--- src/rtl/tmr_scrub_pkg.sv ---
// tmr_scrub_pkg: shared types and helpers for the TMR scrub bank.
// Holds the scrubber state enum, width helpers and a saturating increment.
package tmr_scrub_pkg;

    typedef enum logic {
        IDLE = 1'b0,
        SCAN = 1'b1
    } scrub_state_t;

    // Widest counter the saturating helper supports.
    localparam int SAT_W = 32;

    function automatic int addr_w(input int n);
        return (n > 1) ? $clog2(n) : 1;
    endfunction

    function automatic int timer_w(input int p);
        return (p > 1) ? $clog2(p) : 1;
    endfunction

    function automatic logic [SAT_W-1:0] sat_inc(
        input logic [SAT_W-1:0] v,
        input logic [SAT_W-1:0] maxv
    );
        return (v == maxv) ? v : v + SAT_W'(1);
    endfunction

endpackage

--- src/rtl/tmr_vote_word.sv ---
// tmr_vote_word: bitwise 2-of-3 majority voter for one word.
// Ports: a/b/c copies in, vote out, mismatch high if any copy != vote.
module tmr_vote_word #(
    parameter int WIDTH = 8
) (
    input  logic [WIDTH-1:0] a,
    input  logic [WIDTH-1:0] b,
    input  logic [WIDTH-1:0] c,
    output logic [WIDTH-1:0] vote,
    output logic             mismatch
);

    assign vote = (a & b) | (b & c) | (c & a);

    assign mismatch = (a != vote) || (b != vote) || (c != vote);

endmodule

--- src/rtl/tmr_scrub_bank.sv ---
// tmr_scrub_bank: triplicated config word bank, voted reads, periodic scrub.
// Ports: CP/CDN clk+async reset, wr_*/rd_* user access, clr_cnt, seu_cnt,
// seu_pulse, scrub_busy. Define TMR_SEU_INJECT_EN to add inj_* ports.
module tmr_scrub_bank
    import tmr_scrub_pkg::*;
#(
    parameter int NWORDS       = 16,
    parameter int WIDTH        = 8,
    parameter int SCRUB_PERIOD = 256,
    parameter int CNT_W        = 8
) (
    input  logic                      CP,
    input  logic                      CDN,
    input  logic                      wr_en,
    input  logic [$clog2(NWORDS)-1:0] wr_addr,
    input  logic [WIDTH-1:0]          wr_data,
    input  logic [$clog2(NWORDS)-1:0] rd_addr,
    output logic [WIDTH-1:0]          rd_data,
    input  logic                      clr_cnt,
    output logic [CNT_W-1:0]          seu_cnt,
    output logic                      seu_pulse,
    output logic                      scrub_busy
`ifdef TMR_SEU_INJECT_EN
    ,
    input  logic                      inj_en,
    input  logic [1:0]                inj_copy,
    input  logic [$clog2(NWORDS)-1:0] inj_addr,
    input  logic [$clog2(WIDTH)-1:0]  inj_bit
`endif
);

    localparam int AW = addr_w(NWORDS);
    localparam int TW = timer_w(SCRUB_PERIOD);
    localparam logic [AW-1:0]    LAST    = AW'(NWORDS - 1);
    localparam logic [TW-1:0]    TC      = TW'(SCRUB_PERIOD - 1);
    localparam logic [SAT_W-1:0] CNT_MAX = SAT_W'({CNT_W{1'b1}});

    logic [WIDTH-1:0] mem0 [NWORDS];
    logic [WIDTH-1:0] mem1 [NWORDS];
    logic [WIDTH-1:0] mem2 [NWORDS];

    scrub_state_t  state;
    logic [AW-1:0] scan_addr;
    logic [TW-1:0] timer;

    logic [WIDTH-1:0] rd_vote;
    logic             rd_mis;
    logic [WIDTH-1:0] sc_vote;
    logic             sc_mis;
    logic             fix;

    tmr_vote_word #(.WIDTH(WIDTH)) u_rd_vote (
        .a       (mem0[rd_addr]),
        .b       (mem1[rd_addr]),
        .c       (mem2[rd_addr]),
        .vote    (rd_vote),
        .mismatch(rd_mis)
    );

    tmr_vote_word #(.WIDTH(WIDTH)) u_sc_vote (
        .a       (mem0[scan_addr]),
        .b       (mem1[scan_addr]),
        .c       (mem2[scan_addr]),
        .vote    (sc_vote),
        .mismatch(sc_mis)
    );

    // A user write to the word under scan replaces the repair entirely.
    assign fix = (state == SCAN) && sc_mis &&
                 !(wr_en && (wr_addr == scan_addr));

    // Later assignments override earlier ones on the same word/copy:
    // scrub write-back, then injection, then user write.
    always_ff @(posedge CP or negedge CDN) begin
        if (!CDN) begin
            for (int i = 0; i < NWORDS; i++) begin
                mem0[i] <= '0;
                mem1[i] <= '0;
                mem2[i] <= '0;
            end
            rd_data    <= '0;
            seu_cnt    <= '0;
            seu_pulse  <= 1'b0;
            scrub_busy <= 1'b0;
            timer      <= '0;
            scan_addr  <= '0;
            state      <= IDLE;
        end else begin
            rd_data   <= rd_vote;
            seu_pulse <= fix;

            if (clr_cnt) begin
                seu_cnt <= '0;
            end else if (fix) begin
                seu_cnt <= CNT_W'(sat_inc(SAT_W'(seu_cnt), CNT_MAX));
            end

            if (fix) begin
                mem0[scan_addr] <= sc_vote;
                mem1[scan_addr] <= sc_vote;
                mem2[scan_addr] <= sc_vote;
            end

`ifdef TMR_SEU_INJECT_EN
            if (inj_en) begin
                case (inj_copy)
                    2'd0: mem0[inj_addr] <= mem0[inj_addr] ^
                                            (WIDTH'(1) << inj_bit);
                    2'd1: mem1[inj_addr] <= mem1[inj_addr] ^
                                            (WIDTH'(1) << inj_bit);
                    2'd2: mem2[inj_addr] <= mem2[inj_addr] ^
                                            (WIDTH'(1) << inj_bit);
                    default: ;
                endcase
            end
`endif

            if (wr_en) begin
                mem0[wr_addr] <= wr_data;
                mem1[wr_addr] <= wr_data;
                mem2[wr_addr] <= wr_data;
            end

            case (state)
                IDLE: begin
                    if (timer == TC) begin
                        state      <= SCAN;
                        scan_addr  <= '0;
                        timer      <= '0;
                        scrub_busy <= 1'b1;
                    end else begin
                        timer <= timer + TW'(1);
                    end
                end
                SCAN: begin
                    scan_addr <= scan_addr + AW'(1);
                    if (scan_addr == LAST) begin
                        state      <= IDLE;
                        timer      <= '0;
                        scrub_busy <= 1'b0;
                    end
                end
                default: state <= IDLE;
            endcase
        end
    end

endmodule

--- config.mk ---
export PLATFORM = ihp-sg13g2
export DESIGN_NAME = tmr_scrub_bank
export DESIGN_NICKNAME = d
export VERILOG_FILES = /design/src/rtl/tmr_scrub_pkg.sv /design/src/rtl/tmr_vote_word.sv /design/src/rtl/tmr_scrub_bank.sv
export SDC_FILE = /design/constraint.sdc
export NUM_CORES = 1
export LEC_CHECK = 0
export ABC_CLOCK_PERIOD_IN_PS = 1840
export BUFFER_PORTS_ARGS = -buffer_cell sg13g2_buf_1
export CAP_MARGIN = 20
export CORE_AREA = 24 24 353 291
export CTS_CLUSTER_DIAMETER = 200
export DETAILED_ROUTE_END_ITERATION = 8
export DIE_AREA = 0 0 377 315
export PLACE_DENSITY_LB_ADDON = 0.3
export SYNTH_ARGS = -nofsm -noshare
export SYNTH_HDL_FRONTEND = slang
export SYNTH_SLANG_ARGS = --single-unit
--- constraint.sdc ---
create_clock -name CP -period 1.84 [get_ports CP]
set_input_delay 0.092 -clock CP [delete_from_list [all_inputs] [get_ports CP]]
set_output_delay 0.092 -clock CP [all_outputs]
set_load 0.01 [all_outputs]
Word level (Yosys, flattened, before mapping) --
Cells that the tools add are included.
Operators by class: add/subtract/negate cells 3, $lt $le $gt $ge 5, equal/unequal tests 10, mux-type cells 48, bitwise gates (word level) 14, reductions and logical operators 11
Operators with widths (count):
- $bwmux 128 | 6
- $mux 128 | 6
- $bmux 8 s4 | 6
- $mux 8 | 19
- $demux 8 s4 | 2
- $and 8x8->8 | 6
- $or 8x8->8 | 4
- $ne 8x8->1 | 3
- $add 8x1->8 const B | 2
- $eq 8x8->1 const B | 2
- $pmux 8 s2 | 1
- $ge 5x5->1 const B | 3
- $not 4->5 | 3
- $lt 5x1->1 const B | 2
- $pmux 4 s2 | 1
- $logic_and 1x1->1 | 5
- $add 4x1->4 const B | 1
- $eq 4x4->1 | 1
- $eq 4x4->1 const B | 1
- $mux 1 | 4
- $mux 4 | 1
- $ne 2x2->1 const B | 2
- $pmux 1 s2 | 2
- $reduce_and 2->1 | 2
- 5 further kinds | 6
Word-level totals: register bits after elaboration 415, bits of input ports 20, output and inout port bits 18, logic and storage cells 146

Depth between registers and ports, before layout --
Gate-level depths: netlist of the first run.
word-level depth 15, mapped depth 16, depth with buffers taken out 8

Modules after synthesis --
A second synthesis of the first run with hierarchy kept.
Second synthesis, totals: cells, all modules 2321, area total of the unflattened synthesis 42507.5 um2
Modules (own cells, without submodules):
- tmr_scrub_bank | instances 1, cells an instance 2219, area each 41564.1 um2, seq. area each 20330.4 um2
- tmr_vote_word | instances 2, cells an instance 51, area each 471.7 um2, seq. area each 0.0 um2

Least setup slack after synthesis of the first run --
No wires, ideal clock.
kind register to register, start point register scan_addr[0], end point register mem0[50] in the netlist's numbering, library setup time 117 ps, arrival 1813 ps, data required time 1723 ps, path slack -90 ps, cell stages (with the launch flop) 16, buffers on the path 7, clock period less this slack 1930 ps, cells stage by stage dfrbpq_1 > buf_16 > buf_16 > buf_4 > mux4_1 > a22oi_1 > and2_1 > mux2_1 > nand4_1 > or2_1 > buf_4 > buf_8 > a21oi_2 > buf_8 > buf_8 > a21o_1
Between the ends: cells in the longest elaborated chain, start to end 15, elaborated cells between the ends (all ways) 34, classes of those cells order compare: 2; eq/ne: 4; mux: 15; bitwise: 6; reduce/logical: 7
RTL lines:
- start: declaration | line tmr_scrub_bank.sv:43 | logic [AW-1:0] scan_addr;
- start signal: assignment | line tmr_scrub_bank.sv:136 | scan_addr <= scan_addr + AW'(1);
- $not 4->5 (not written as such)
- $bmux 8 s4, on equally long branches | line tmr_scrub_bank.sv:61, tmr_scrub_bank.sv:62, tmr_scrub_bank.sv:63
- $mux 8, on equally long branches (2 in series) | line tmr_scrub_bank.sv:61, tmr_scrub_bank.sv:62, tmr_scrub_bank.sv:63
- $and 8x8->8 | line tmr_vote_word.sv:13 | assign vote = (a & b) | (b & c) | (c & a);
- $or 8x8->8 (2 in series) | line tmr_vote_word.sv:13
- $ne 8x8->1 | line tmr_vote_word.sv:15 | assign mismatch = (a != vote) || (b != vote) || (c != vote);
- $logic_or 1x1->1 (2 in series) | line tmr_vote_word.sv:15
- $logic_and 1x1->1 (2 in series) | line tmr_scrub_bank.sv:69 | assign fix = (state == SCAN) && sc_mis &&
- $mux 128 * | line tmr_scrub_bank.sv:98 | if (fix) begin
- $bwmux 128 | line tmr_scrub_bank.sv:119 | mem0[wr_addr] <= wr_data;
- $mux 128 * | line tmr_scrub_bank.sv:118 | if (wr_en) begin
- end signal: indexed assignment | line tmr_scrub_bank.sv:99 | mem0[scan_addr] <= sc_vote;
- end signal: indexed assignment | line tmr_scrub_bank.sv:119
- end: declaration | line tmr_scrub_bank.sv:38 | logic [WIDTH-1:0] mem0 [NWORDS];
Every way passes the cells marked *; elsewhere a longest branch is shown, timed or not. The select of a mux whose other input is x is not followed. A chain may end at the register's enable or synchronous reset.

Final worst setup path of the first run --
start point register scan_addr[0], end point register mem2[98] in the netlist's numbering
Between the ends: cells in the longest elaborated chain, start to end 15, elaborated cells between the ends (all ways) 34, classes of those cells order compare: 2; eq/ne: 4; mux: 15; bitwise: 6; reduce/logical: 7
RTL lines:
- $not 4->5 (not written as such)
- $bmux 8 s4, on equally long branches | line tmr_scrub_bank.sv:61, tmr_scrub_bank.sv:62, tmr_scrub_bank.sv:63
- $mux 8, on equally long branches (2 in series) | line tmr_scrub_bank.sv:61, tmr_scrub_bank.sv:62, tmr_scrub_bank.sv:63
- $and 8x8->8 | line tmr_vote_word.sv:13
- $or 8x8->8 (2 in series) | line tmr_vote_word.sv:13
- $ne 8x8->1 | line tmr_vote_word.sv:15
- $logic_or 1x1->1 (2 in series) | line tmr_vote_word.sv:15
- $logic_and 1x1->1 (2 in series) | line tmr_scrub_bank.sv:69
- $mux 128 * | line tmr_scrub_bank.sv:98
- $bwmux 128 | line tmr_scrub_bank.sv:121 | mem2[wr_addr] <= wr_data;
- $mux 128 * | line tmr_scrub_bank.sv:118
- end signal: indexed assignment | line tmr_scrub_bank.sv:101 | mem2[scan_addr] <= sc_vote;
- end signal: indexed assignment | line tmr_scrub_bank.sv:121
- end: declaration | line tmr_scrub_bank.sv:40 | logic [WIDTH-1:0] mem2 [NWORDS];
Marks and branches as above.

==> metrics.csv, run 1 <==
metric,value,unit
RR Startpoint,scan_addr[0],
DIE HEIGHT,315,um
Hold EP,mem2[89],
Starting Density,50.1,%
synthesized instance count,2103,
final setup fails,393,
DRT Wirelength,114000,um
crit path launch type,flip-flop,
crit path max fanout,6,
CP required,2.01,ns
max-fanout violation count,0,
# diodes,0,
Worst Tran Pin Value,0.532,ns
max cap viols,0,
share of cells above drive strength 1,14.7,%
DR pass1 iterations,5,
Synth top cells by count,"dfrbpq_1, a21o_1, o21ai_1, nand2_1, mux4_1",
WP data arrival,2.59,ns
total CTS buffers,61,
hold path startpoint,wr_data[1],
Final Slew Violations,0,
first-pass GRT wire length,165000,um
DIE AREA,119000,sq um
Switching Fraction,20.5,%
Port Buffers,37,
vias in the first global route,20700,
largest net degree at the start of global routing,9,
Synth area leaders,"dfrbpq_1, mux4_1, a21o_1",
Clk pwr share,28.5,%
DRT iter0 DRCs,1620,
crit-path max cell delay,0.27,ns
Die Wd,377,um
worst reg2reg path depth,14,
Tot GR Track Use,12.3,%
cell leakage power,2480,nW
"Seq/Total Area, Yosys",47.3,%
crit path time final,2.42,ns
crit path cell chain,buf_8 -> buf_16 -> mux4_1 -> a22oi_1 -> and4_1 -> mux2_2 -> nand4_1 -> buf_4 -> or2_2 -> buf_4 -> a21oi_2 -> buf_8 -> buf_4 -> a21o_1,
core area,85800,sq um
period utilization,132,%
Residual DRC,0,
clk_skew,0.0101,ns
combinational power share,17.3,%
P per Cell Area,515,nW/um^2
main flop type after synthesis,dfrbpq_1,
status,finished with violations,
library cells used by synthesis,33,
Rel. slew slack,78.8,%
hold depth,3,
final worst setup slack,-0.582,ns
clk buf depth,3,
"worst slack, placed",-0.772,ns
net load switching power,5.67,mW
CTS tree,built,
grt ovf,0,
wire per inst,39.6,um
final net count,2904,
worst vdd ir,0.0103,V
worst reg2reg setup slack,-0.58,ns
Fmax,413,MHz
post-synth top area cell,dfrbpq_1,
synthesized area,42900,sq um
Placer Congestion,0.538,
worst setup path class,reg2reg,
post-route cell area,53700,sq um
syn_area_per_cell,20.4,sq um
Final Hold Violating Endpoints,0,
filler cell count,3992,
CTS Sinks,415,
clock root cell,buf_16,
insertion delay to the later sink of the worst-skew pair,0.30,ns
#FFs+latches synth,415,
failing checks,setup timing,
min-delay worst type,in2reg,
DR vias,21000,
standard-cell row count,69,
sequential fraction of design power,54.2,%
HPWL after DPL,89400,um
"Clk pin slew, worst setup/hold paths",0.03,ns
initial antenna violation count,1,
top cell type's share of synthesized area,47.3,%
CP Capture Type,flip-flop,
Area growth syn-to-layout,25.1,%
RR Endpoint,mem2[98],
CP Launch Point,scan_addr[0],
Post-DP Area,48400,sq um
multi-input logic area,18700,sq um
well tap count,0,
RSZ-0062 raised after global routing,yes,
CP max-delay cell,mux4_1,
Reg area,20300,sq um
Pint,22.0,mW
H-tree Lvls,3,
most common cell in the netlist,dfrbpq_1,
Syn. warnings,1,
DRT antenna net count,0,
syn_nets,2123,
most frequent CP cell,buf_4,
vias per cell,7.27,
num ports,38,
[worst max-delay path, delay by kind of cell, from the launching register on]
family / cells / cell delay (ns)
buffers and inverters: 6 / 0.71
AOI/OAI and AO/OA: 3 / 0.34
DFF: 1 / 0.26
muxes: 2 / 0.42
and+or+nand+nor: 3 / 0.56
[power groups by stage]
stage,clock [mW],combinational [mW],sequential [mW]
final,7.88,4.79,15.0
after global routing,8.21,5.12,15.1
after CTS,7.86,4.58,15.0
after detailed placement,0,4.42,15.1
after global placement,0,4.22,15.0
after floorplan,0,2.42,15.0
[per-layer routing]
metal,wire length (um),global-route usage [%]
Metal5,243,0.00856
Metal4,8470,0.997
Metal3,53500,20.7
Metal2,52200,28.1
[worst max-delay path by stage]
stage	endpoint	cells past startpoint
floorplan	mem0[106]	15
global placement	mem0[63]	14
detailed placement	mem2[8]	16
CTS	mem2[91]	14
global route	mem1[97]	14
finish	mem2[98]	14
[layout make-up]
type / instances / share of cell area, %
sequential: 415 / 37.9
multi-input combinational: 1356 / 34.8
timing repair buffer: 939 / 20.7
clock buffer: 65 / 5.49
inverter: 111 / 1.12
clock inverter: 1 / 0.0101
[cell usage in the layout (no fill, tap or decap), types with 69 or more instances in the layout]
cell	count
o21ai_1	229
buf_1	625
a221oi_1	93
inv_1	112
buf_2	93
nor2_1	69
buf_16	108
buf_8	132
mux4_1	153
a21o_1	375
dfrbpq_1	413
nand2_1	220
[state kept, by name, indices dropped and copies added, names as in the netlist]
register and count:
seu_cnt 8, rd_data 8, scan_addr 4, mem2 128, timer 8, state 1
mem1 128, scrub_busy 1, mem0 128, seu_pulse 1
[what timing repair did]
item / in CTS / in global routing
setup endpoints to repair: 393 / 393
gates resized for setup: 148 / 49
hold buffers: 1 / 0
setup buffers: 46 / 17
hold endpoints to repair: 2 / 0
pin swaps: 206 / 56
gates cloned: 0 / 0
[kinds of logic after synthesis]
group / after synthesis / synth area share, %
buffers and inverters: 332 / 9.21
XOR/XNOR: 11 / 0.372
AO/OA/AOI/OAI: 784 / 21.3
multiplexers: 166 / 14.1
flip-flops: 415 / 47.3
AND/OR/NAND/NOR: 395 / 7.60
[per-stage QoR]
stage | power (mW) | std cells | util (%) | TNS, ns | hold slack, ns
global route | 28.4 | 2887 | 62.6 | -229.74 | 0.126
global placement | 19.3 | 2767 | 56.4 | -204.03 | 0.231
floorplan | 17.5 | 2103 | - | -2.34 | 0.189
CTS | 27.4 | 2879 | 62.1 | -175.97 | 0.0901
finish | 27.7 | 2887 | 62.6 | -208.47 | 0.139
detailed placement | 19.5 | 2769 | 56.5 | -239.02 | 0.242
Note: power is estimated with default switching activity, not from simulation.
==> run 2: changes to the inputs <==
CTS_BUF_LIST = sg13g2_buf_8   (was not set)
==> metrics.csv, run 2 (synthesized netlist as in run 1, its figures left out) <==
metric,value,unit
Placer Congestion,0.538,
Residual DRC,0,
DIE HEIGHT,315,um
worst reg2reg path depth,14,
final worst setup slack,-0.600,ns
num ports,38,
CP Launch Point,scan_addr[0],
P per Cell Area,472,nW/um^2
worst setup path class,reg2reg,
Worst Tran Pin Value,0.486,ns
Clk pwr share,19.9,%
vias per cell,7.18,
combinational power share,19.3,%
HPWL after DPL,89400,um
net load switching power,5.19,mW
min-delay worst type,in2reg,
worst vdd ir,0.00570,V
final net count,2909,
cell leakage power,2520,nW
post-placement cell count,2769,
filler cell count,4148,
CTS Sinks,415,
clk buf depth,3,
insertion delay to the later sink of the worst-skew pair,0.33,ns
Die Wd,377,um
share of cells above drive strength 1,14.9,%
core area,85800,sq um
first-pass GRT wire length,162000,um
largest registers,"mem0 x128, mem1 x128, mem2 x128",
final setup fails,393,
RSZ-0062 raised after global routing,yes,
post-route cell area,52200,sq um
Pint,19.5,mW
well tap count,0,
Area growth syn-to-layout,21.6,%
setup TNS,-202.28,ns
worst reg2reg setup slack,-0.60,ns
vias in the first global route,20500,
DRT antenna net count,0,
crit path time final,2.44,ns
CP required,2.04,ns
Final Instance Count excl. Fillers,2892,
WP data arrival,2.64,ns
"worst slack, placed",-0.772,ns
max-fanout violation count,0,
Tot GR Track Use,12.0,%
clk_skew,0.0137,ns
Switching Fraction,21.1,%
Hold Slack,0.107,ns
H-tree Lvls,3,
standard-cell row count,69,
Rel. slew slack,80.6,%
"Clk pin slew, worst setup/hold paths",0.04,ns
total CTS buffers,61,
CP Capture Type,flip-flop,
CTS tree,built,
clock root cell,buf_8,
Worst Setup EP,mem1[38],
period utilization,133,%
Port Buffers,37,
Fmax,410,MHz
final core occ,60.9,%
initial antenna violation count,0,
status,finished with violations,
Final Hold Violating Endpoints,0,
DR pass1 iterations,5,
RR Startpoint,scan_addr[0],
wire per inst,38.9,um
DIE AREA,119000,sq um
DR vias,20800,
grt ovf,0,
crit path launch type,flip-flop,
max cap viols,0,
failing checks,setup timing,
largest net degree at the start of global routing,9,
hold path startpoint,wr_data[1],
DRT iter0 DRCs,1531,
RR Endpoint,mem1[38],
sequential fraction of design power,60.7,%
total power,24.7,mW
DRT Wirelength,113000,um
"most common cell after layout, fill and taps aside",buf_1,
Starting Density,50.1,%
# diodes,0,
Final Slew Violations,0,
most frequent cells in the layout,"buf_1, dfrbpq_1, a21o_1",
Post-DP Area,48400,sq um
crit path max fanout,8,
-- run 2: repair_timing --
item                       in CTS  in global routing
setup endpoints to repair     393                393
hold buffers                    1                  0
hold endpoints to repair        2                  0
gates resized for setup        74                105
setup buffers                  26                 35
pin swaps                      23                146
-- run 2: how the worst min path moves through the flow --
stage / end / cells after the start
4_1_cts: mem2[89] / 3
3_5_place_dp: seu_cnt[7] / 2
5_1_grt: mem2[89] / 3
2_1_floorplan: mem0[0] / 0
6_report: mem2[89] / 3
3_3_place_gp: seu_cnt[7] / 2
-- run 2: area by class of cell --
cell class | instances | area [sq um] | area share [%]
Timing Repair Buffer | 944 | 11000 | 21.1
Multi-Input combinational cell | 1356 | 18700 | 35.8
Inverter | 111 | 604 | 1.16
Clock buffer | 65 | 1530 | 2.94
Sequential cell | 415 | 20300 | 39.0
Clock inverter | 1 | 5.44 | 0.0104
-- run 2: critical path, stage by stage, from the launching register on --
cell	delay [ns]
dfrbpq_2	0.24
buf_8	0.13
buf_16	0.09
mux4_1	0.27
a22oi_1	0.12
and4_1	0.18
mux2_2	0.15
nand4_1	0.21
buf_4	0.14
or2_2	0.18
buf_8	0.11
a21oi_2	0.15
buf_2	0.13
buf_8	0.08
a21o_1	0.12
-- run 2: layer usage --
layer   track usage, %  vias up  share of wire (%)  wire length, um
Metal1               -     9815                  -                -
Metal2            27.4     9870                 46            51500
Metal3            20.5     1022                 47            52700
Metal4           0.840       47                6.8             7650
Metal5           0.123        -               0.66              740
-- run 2: power by group through the flow --
stage                     clock network, mW  logic [mW]  registers, mW
final                                  4.91        4.76           15.0
after global routing                   5.25        5.11           15.1
after CTS                              4.90        4.48           15.0
after detailed placement                  0        4.42           15.1
after global placement                    0        4.22           15.0
after floorplan                           0        2.42           15.0
==> run 3: changes to the inputs <==
CORE_AREA = 18 18 345 283   (was 24 24 353 291)
DIE_AREA = 0 0 363 301   (was 0 0 377 315)
PLACE_DENSITY = 0.79   (was not set)
PLACE_DENSITY_LB_ADDON = not set   (was 0.3)
SYNTH_HIERARCHICAL = 1   (was not set)
==> metrics.csv, run 3 <==
metric,value,unit
RR Endpoint,mem2[107],
min-delay worst type,in2reg,
clock root cell,buf_8,
net load switching power,5.89,mW
setup TNS,-348.82,ns
final net count,3175,
combinational power share,20.9,%
clk_skew,0.0169,ns
final worst setup slack,-0.982,ns
failing checks,setup timing,
CTS Sinks,415,
first-pass GRT wire length,185000,um
Final Slew Violations,0,
Post-DP Area,48800,sq um
standard-cell row count,69,
wire per inst,44.5,um
worst vdd ir,0.00484,V
DRT antenna net count,0,
H-tree Lvls,3,
crit path time final,2.82,ns
post-route cell area,55700,sq um
synthesized area,42200,sq um
Port Buffers,37,
final setup fails,393,
RSZ-0062 raised after global routing,yes,
Metal2 usage,35.3,%
Tot GR Track Use,14.9,%
worst reg2reg path depth,16,
Fmax,354,MHz
Clk pwr share,20.2,%
clk buf depth,3,
DRT iter0 DRCs,3366,
Metal4 GRT Util,3.07,%
Final Hold Violating Endpoints,0,
total power,24.8,mW
DR vias,25200,
total CTS buffers,61,
Residual DRC,0,
max-fanout violation count,0,
largest registers,"mem0 x128, mem1 x128, mem2 x128",
well tap count,0,
Pint,19.0,mW
Switching Fraction,23.7,%
period utilization,153,%
"worst slack, placed",-0.951,ns
cell leakage power,2440,nW
sequential fraction of design power,58.9,%
status,finished with violations,
worst reg2reg setup slack,-0.98,ns
CP required,2.03,ns
CP Capture Type,flip-flop,
vias per cell,7.99,
DR pass1 iterations,5,
Worst Tran Pin Value,0.547,ns
GR Util Metal3,22.7,%
most frequent cells in the layout,"buf_1, dfrbpq_1, inv_1",
Area growth syn-to-layout,32.0,%
syn_nets,2316,
hold path startpoint,wr_data[0],
Hold Slack,0.143,ns
CTS tree,built,
synthesized instance count,2296,
grt ovf,0,
HPWL after DPL,88800,um
DIE AREA,109000,sq um
crit path max fanout,8,
"most common cell after layout, fill and taps aside",buf_1,
DRT Wirelength,141000,um
vias in the first global route,22700,
"Clk pin slew, worst setup/hold paths",0.04,ns
WP data arrival,3.01,ns
num ports,38,
share of cells above drive strength 1,25.1,%
Starting Density,49.6,%
Die Wd,363,um
GR peak layer,Metal2,
crit path launch type,flip-flop,
largest net degree at the start of global routing,9,
DIE HEIGHT,301,um
Rel. slew slack,78.2,%
syn_area_per_cell,18.4,sq um
core area,85100,sq um
# diodes,0,
Placer Congestion,0.570,
P per Cell Area,446,nW/um^2
hold depth,3,
Hold EP,mem2[104],
initial antenna violation count,0,
max cap viols,0,
Syn. warnings,5,
RR Startpoint,scan_addr[1],
worst setup path class,reg2reg,
insertion delay to the later sink of the worst-skew pair,0.34,ns
-- run 3: cell types whose count changed in the layout (fill, tap and decap cells not counted), sizes merged, moves of 10 or more --
| cell | previous run | this run |
|---|---|---|
| a221oi | 93 | 2 |
| o21ai | 229 | 149 |
| nand3 | 9 | 115 |
| mux4 | 153 | 192 |
| nand2 | 225 | 79 |
| nor3 | 25 | 5 |
| a21oi | 31 | 408 |
| a22oi | 56 | 102 |
| a21o | 375 | 5 |
| inv | 112 | 404 |
| buf | 1008 | 1097 |
| nand4 | 5 | 35 |
| mux2 | 13 | 3 |
-- run 3: layout make-up --
class / instances / area [sq um]
Clock inverter: 1 / 5.44
Timing Repair Buffer: 1033 / 12600
Multi-Input combinational cell: 1241 / 19000
Inverter: 403 / 2190
Sequential cell: 415 / 20300
Clock buffer: 65 / 1530
Fill cell: 3346 / 29400
-- run 3: power groups by stage --
stage	Sequential [mW]	Combinational [mW]	Clock (mW)
6_report	14.6	5.18	5.02
5_1_grt	14.7	5.44	5.22
4_1_cts	14.5	4.56	4.83
3_5_place_dp	14.6	4.04	0
3_3_place_gp	14.5	3.83	0
2_1_floorplan	14.6	2.08	0
-- run 3: critical path, stage by stage (launching register included) --
cell      delay (ns)
dfrbpq_2        0.21
buf_8           0.12
buf_8           0.12
buf_1           0.14
mux4_1          0.20
a22oi_1         0.12
nand2_2         0.10
xnor2_1         0.25
nand4_1         0.31
or4_1           0.30
nand2_2         0.11
buf_8           0.13
nor2_2          0.07
buf_8           0.12
nand3_1         0.08
o21ai_1         0.18
a21oi_1         0.13
-- run 3: worst max path at each step --
stage	endpoint	from	slack [ns]	depth (start not counted)
4_1_cts	mem1[2]	scan_addr[0]	-0.66	16
5_1_grt	mem1[62]	scan_addr[0]	-1.0	19
6_report	mem2[107]	scan_addr[1]	-0.98	16
3_3_place_gp	mem1[121]	scan_addr[0]	-0.89	15
2_1_floorplan	mem0[68]	scan_addr[0]	-0.19	18
3_5_place_dp	mem2[121]	scan_addr[0]	-0.95	15
-- run 3: through the flow --
| step | instances | util [%] |
|---|---|---|
| after floorplan | 2296 | - |
| after global placement | 2976 | 57.3 |
| after detailed placement | 2976 | 57.3 |
| after CTS | 3119 | 63.9 |
| after global routing | 3158 | 65.5 |
| final | 3158 | 65.5 |
-- run 3: layer usage --
layer | wire length [um] | part of all wire, % | vias to the layer above
Metal1 | - | - | 10300
Metal2 | 58500 | 42 | 11800
Metal3 | 56500 | 40 | 2908
Metal4 | 23900 | 17 | 246
Metal5 | 1790 | 1.3 | -
-- run 3: timing repair --
action,in CTS,in global routing
cloned,0,0
hold buffers,1,0
setup buffers,80,48
pin swaps,252,76
endpoints found under the setup margin,394,400
gates resized for setup,427,118
hold endpoints to repair,2,0
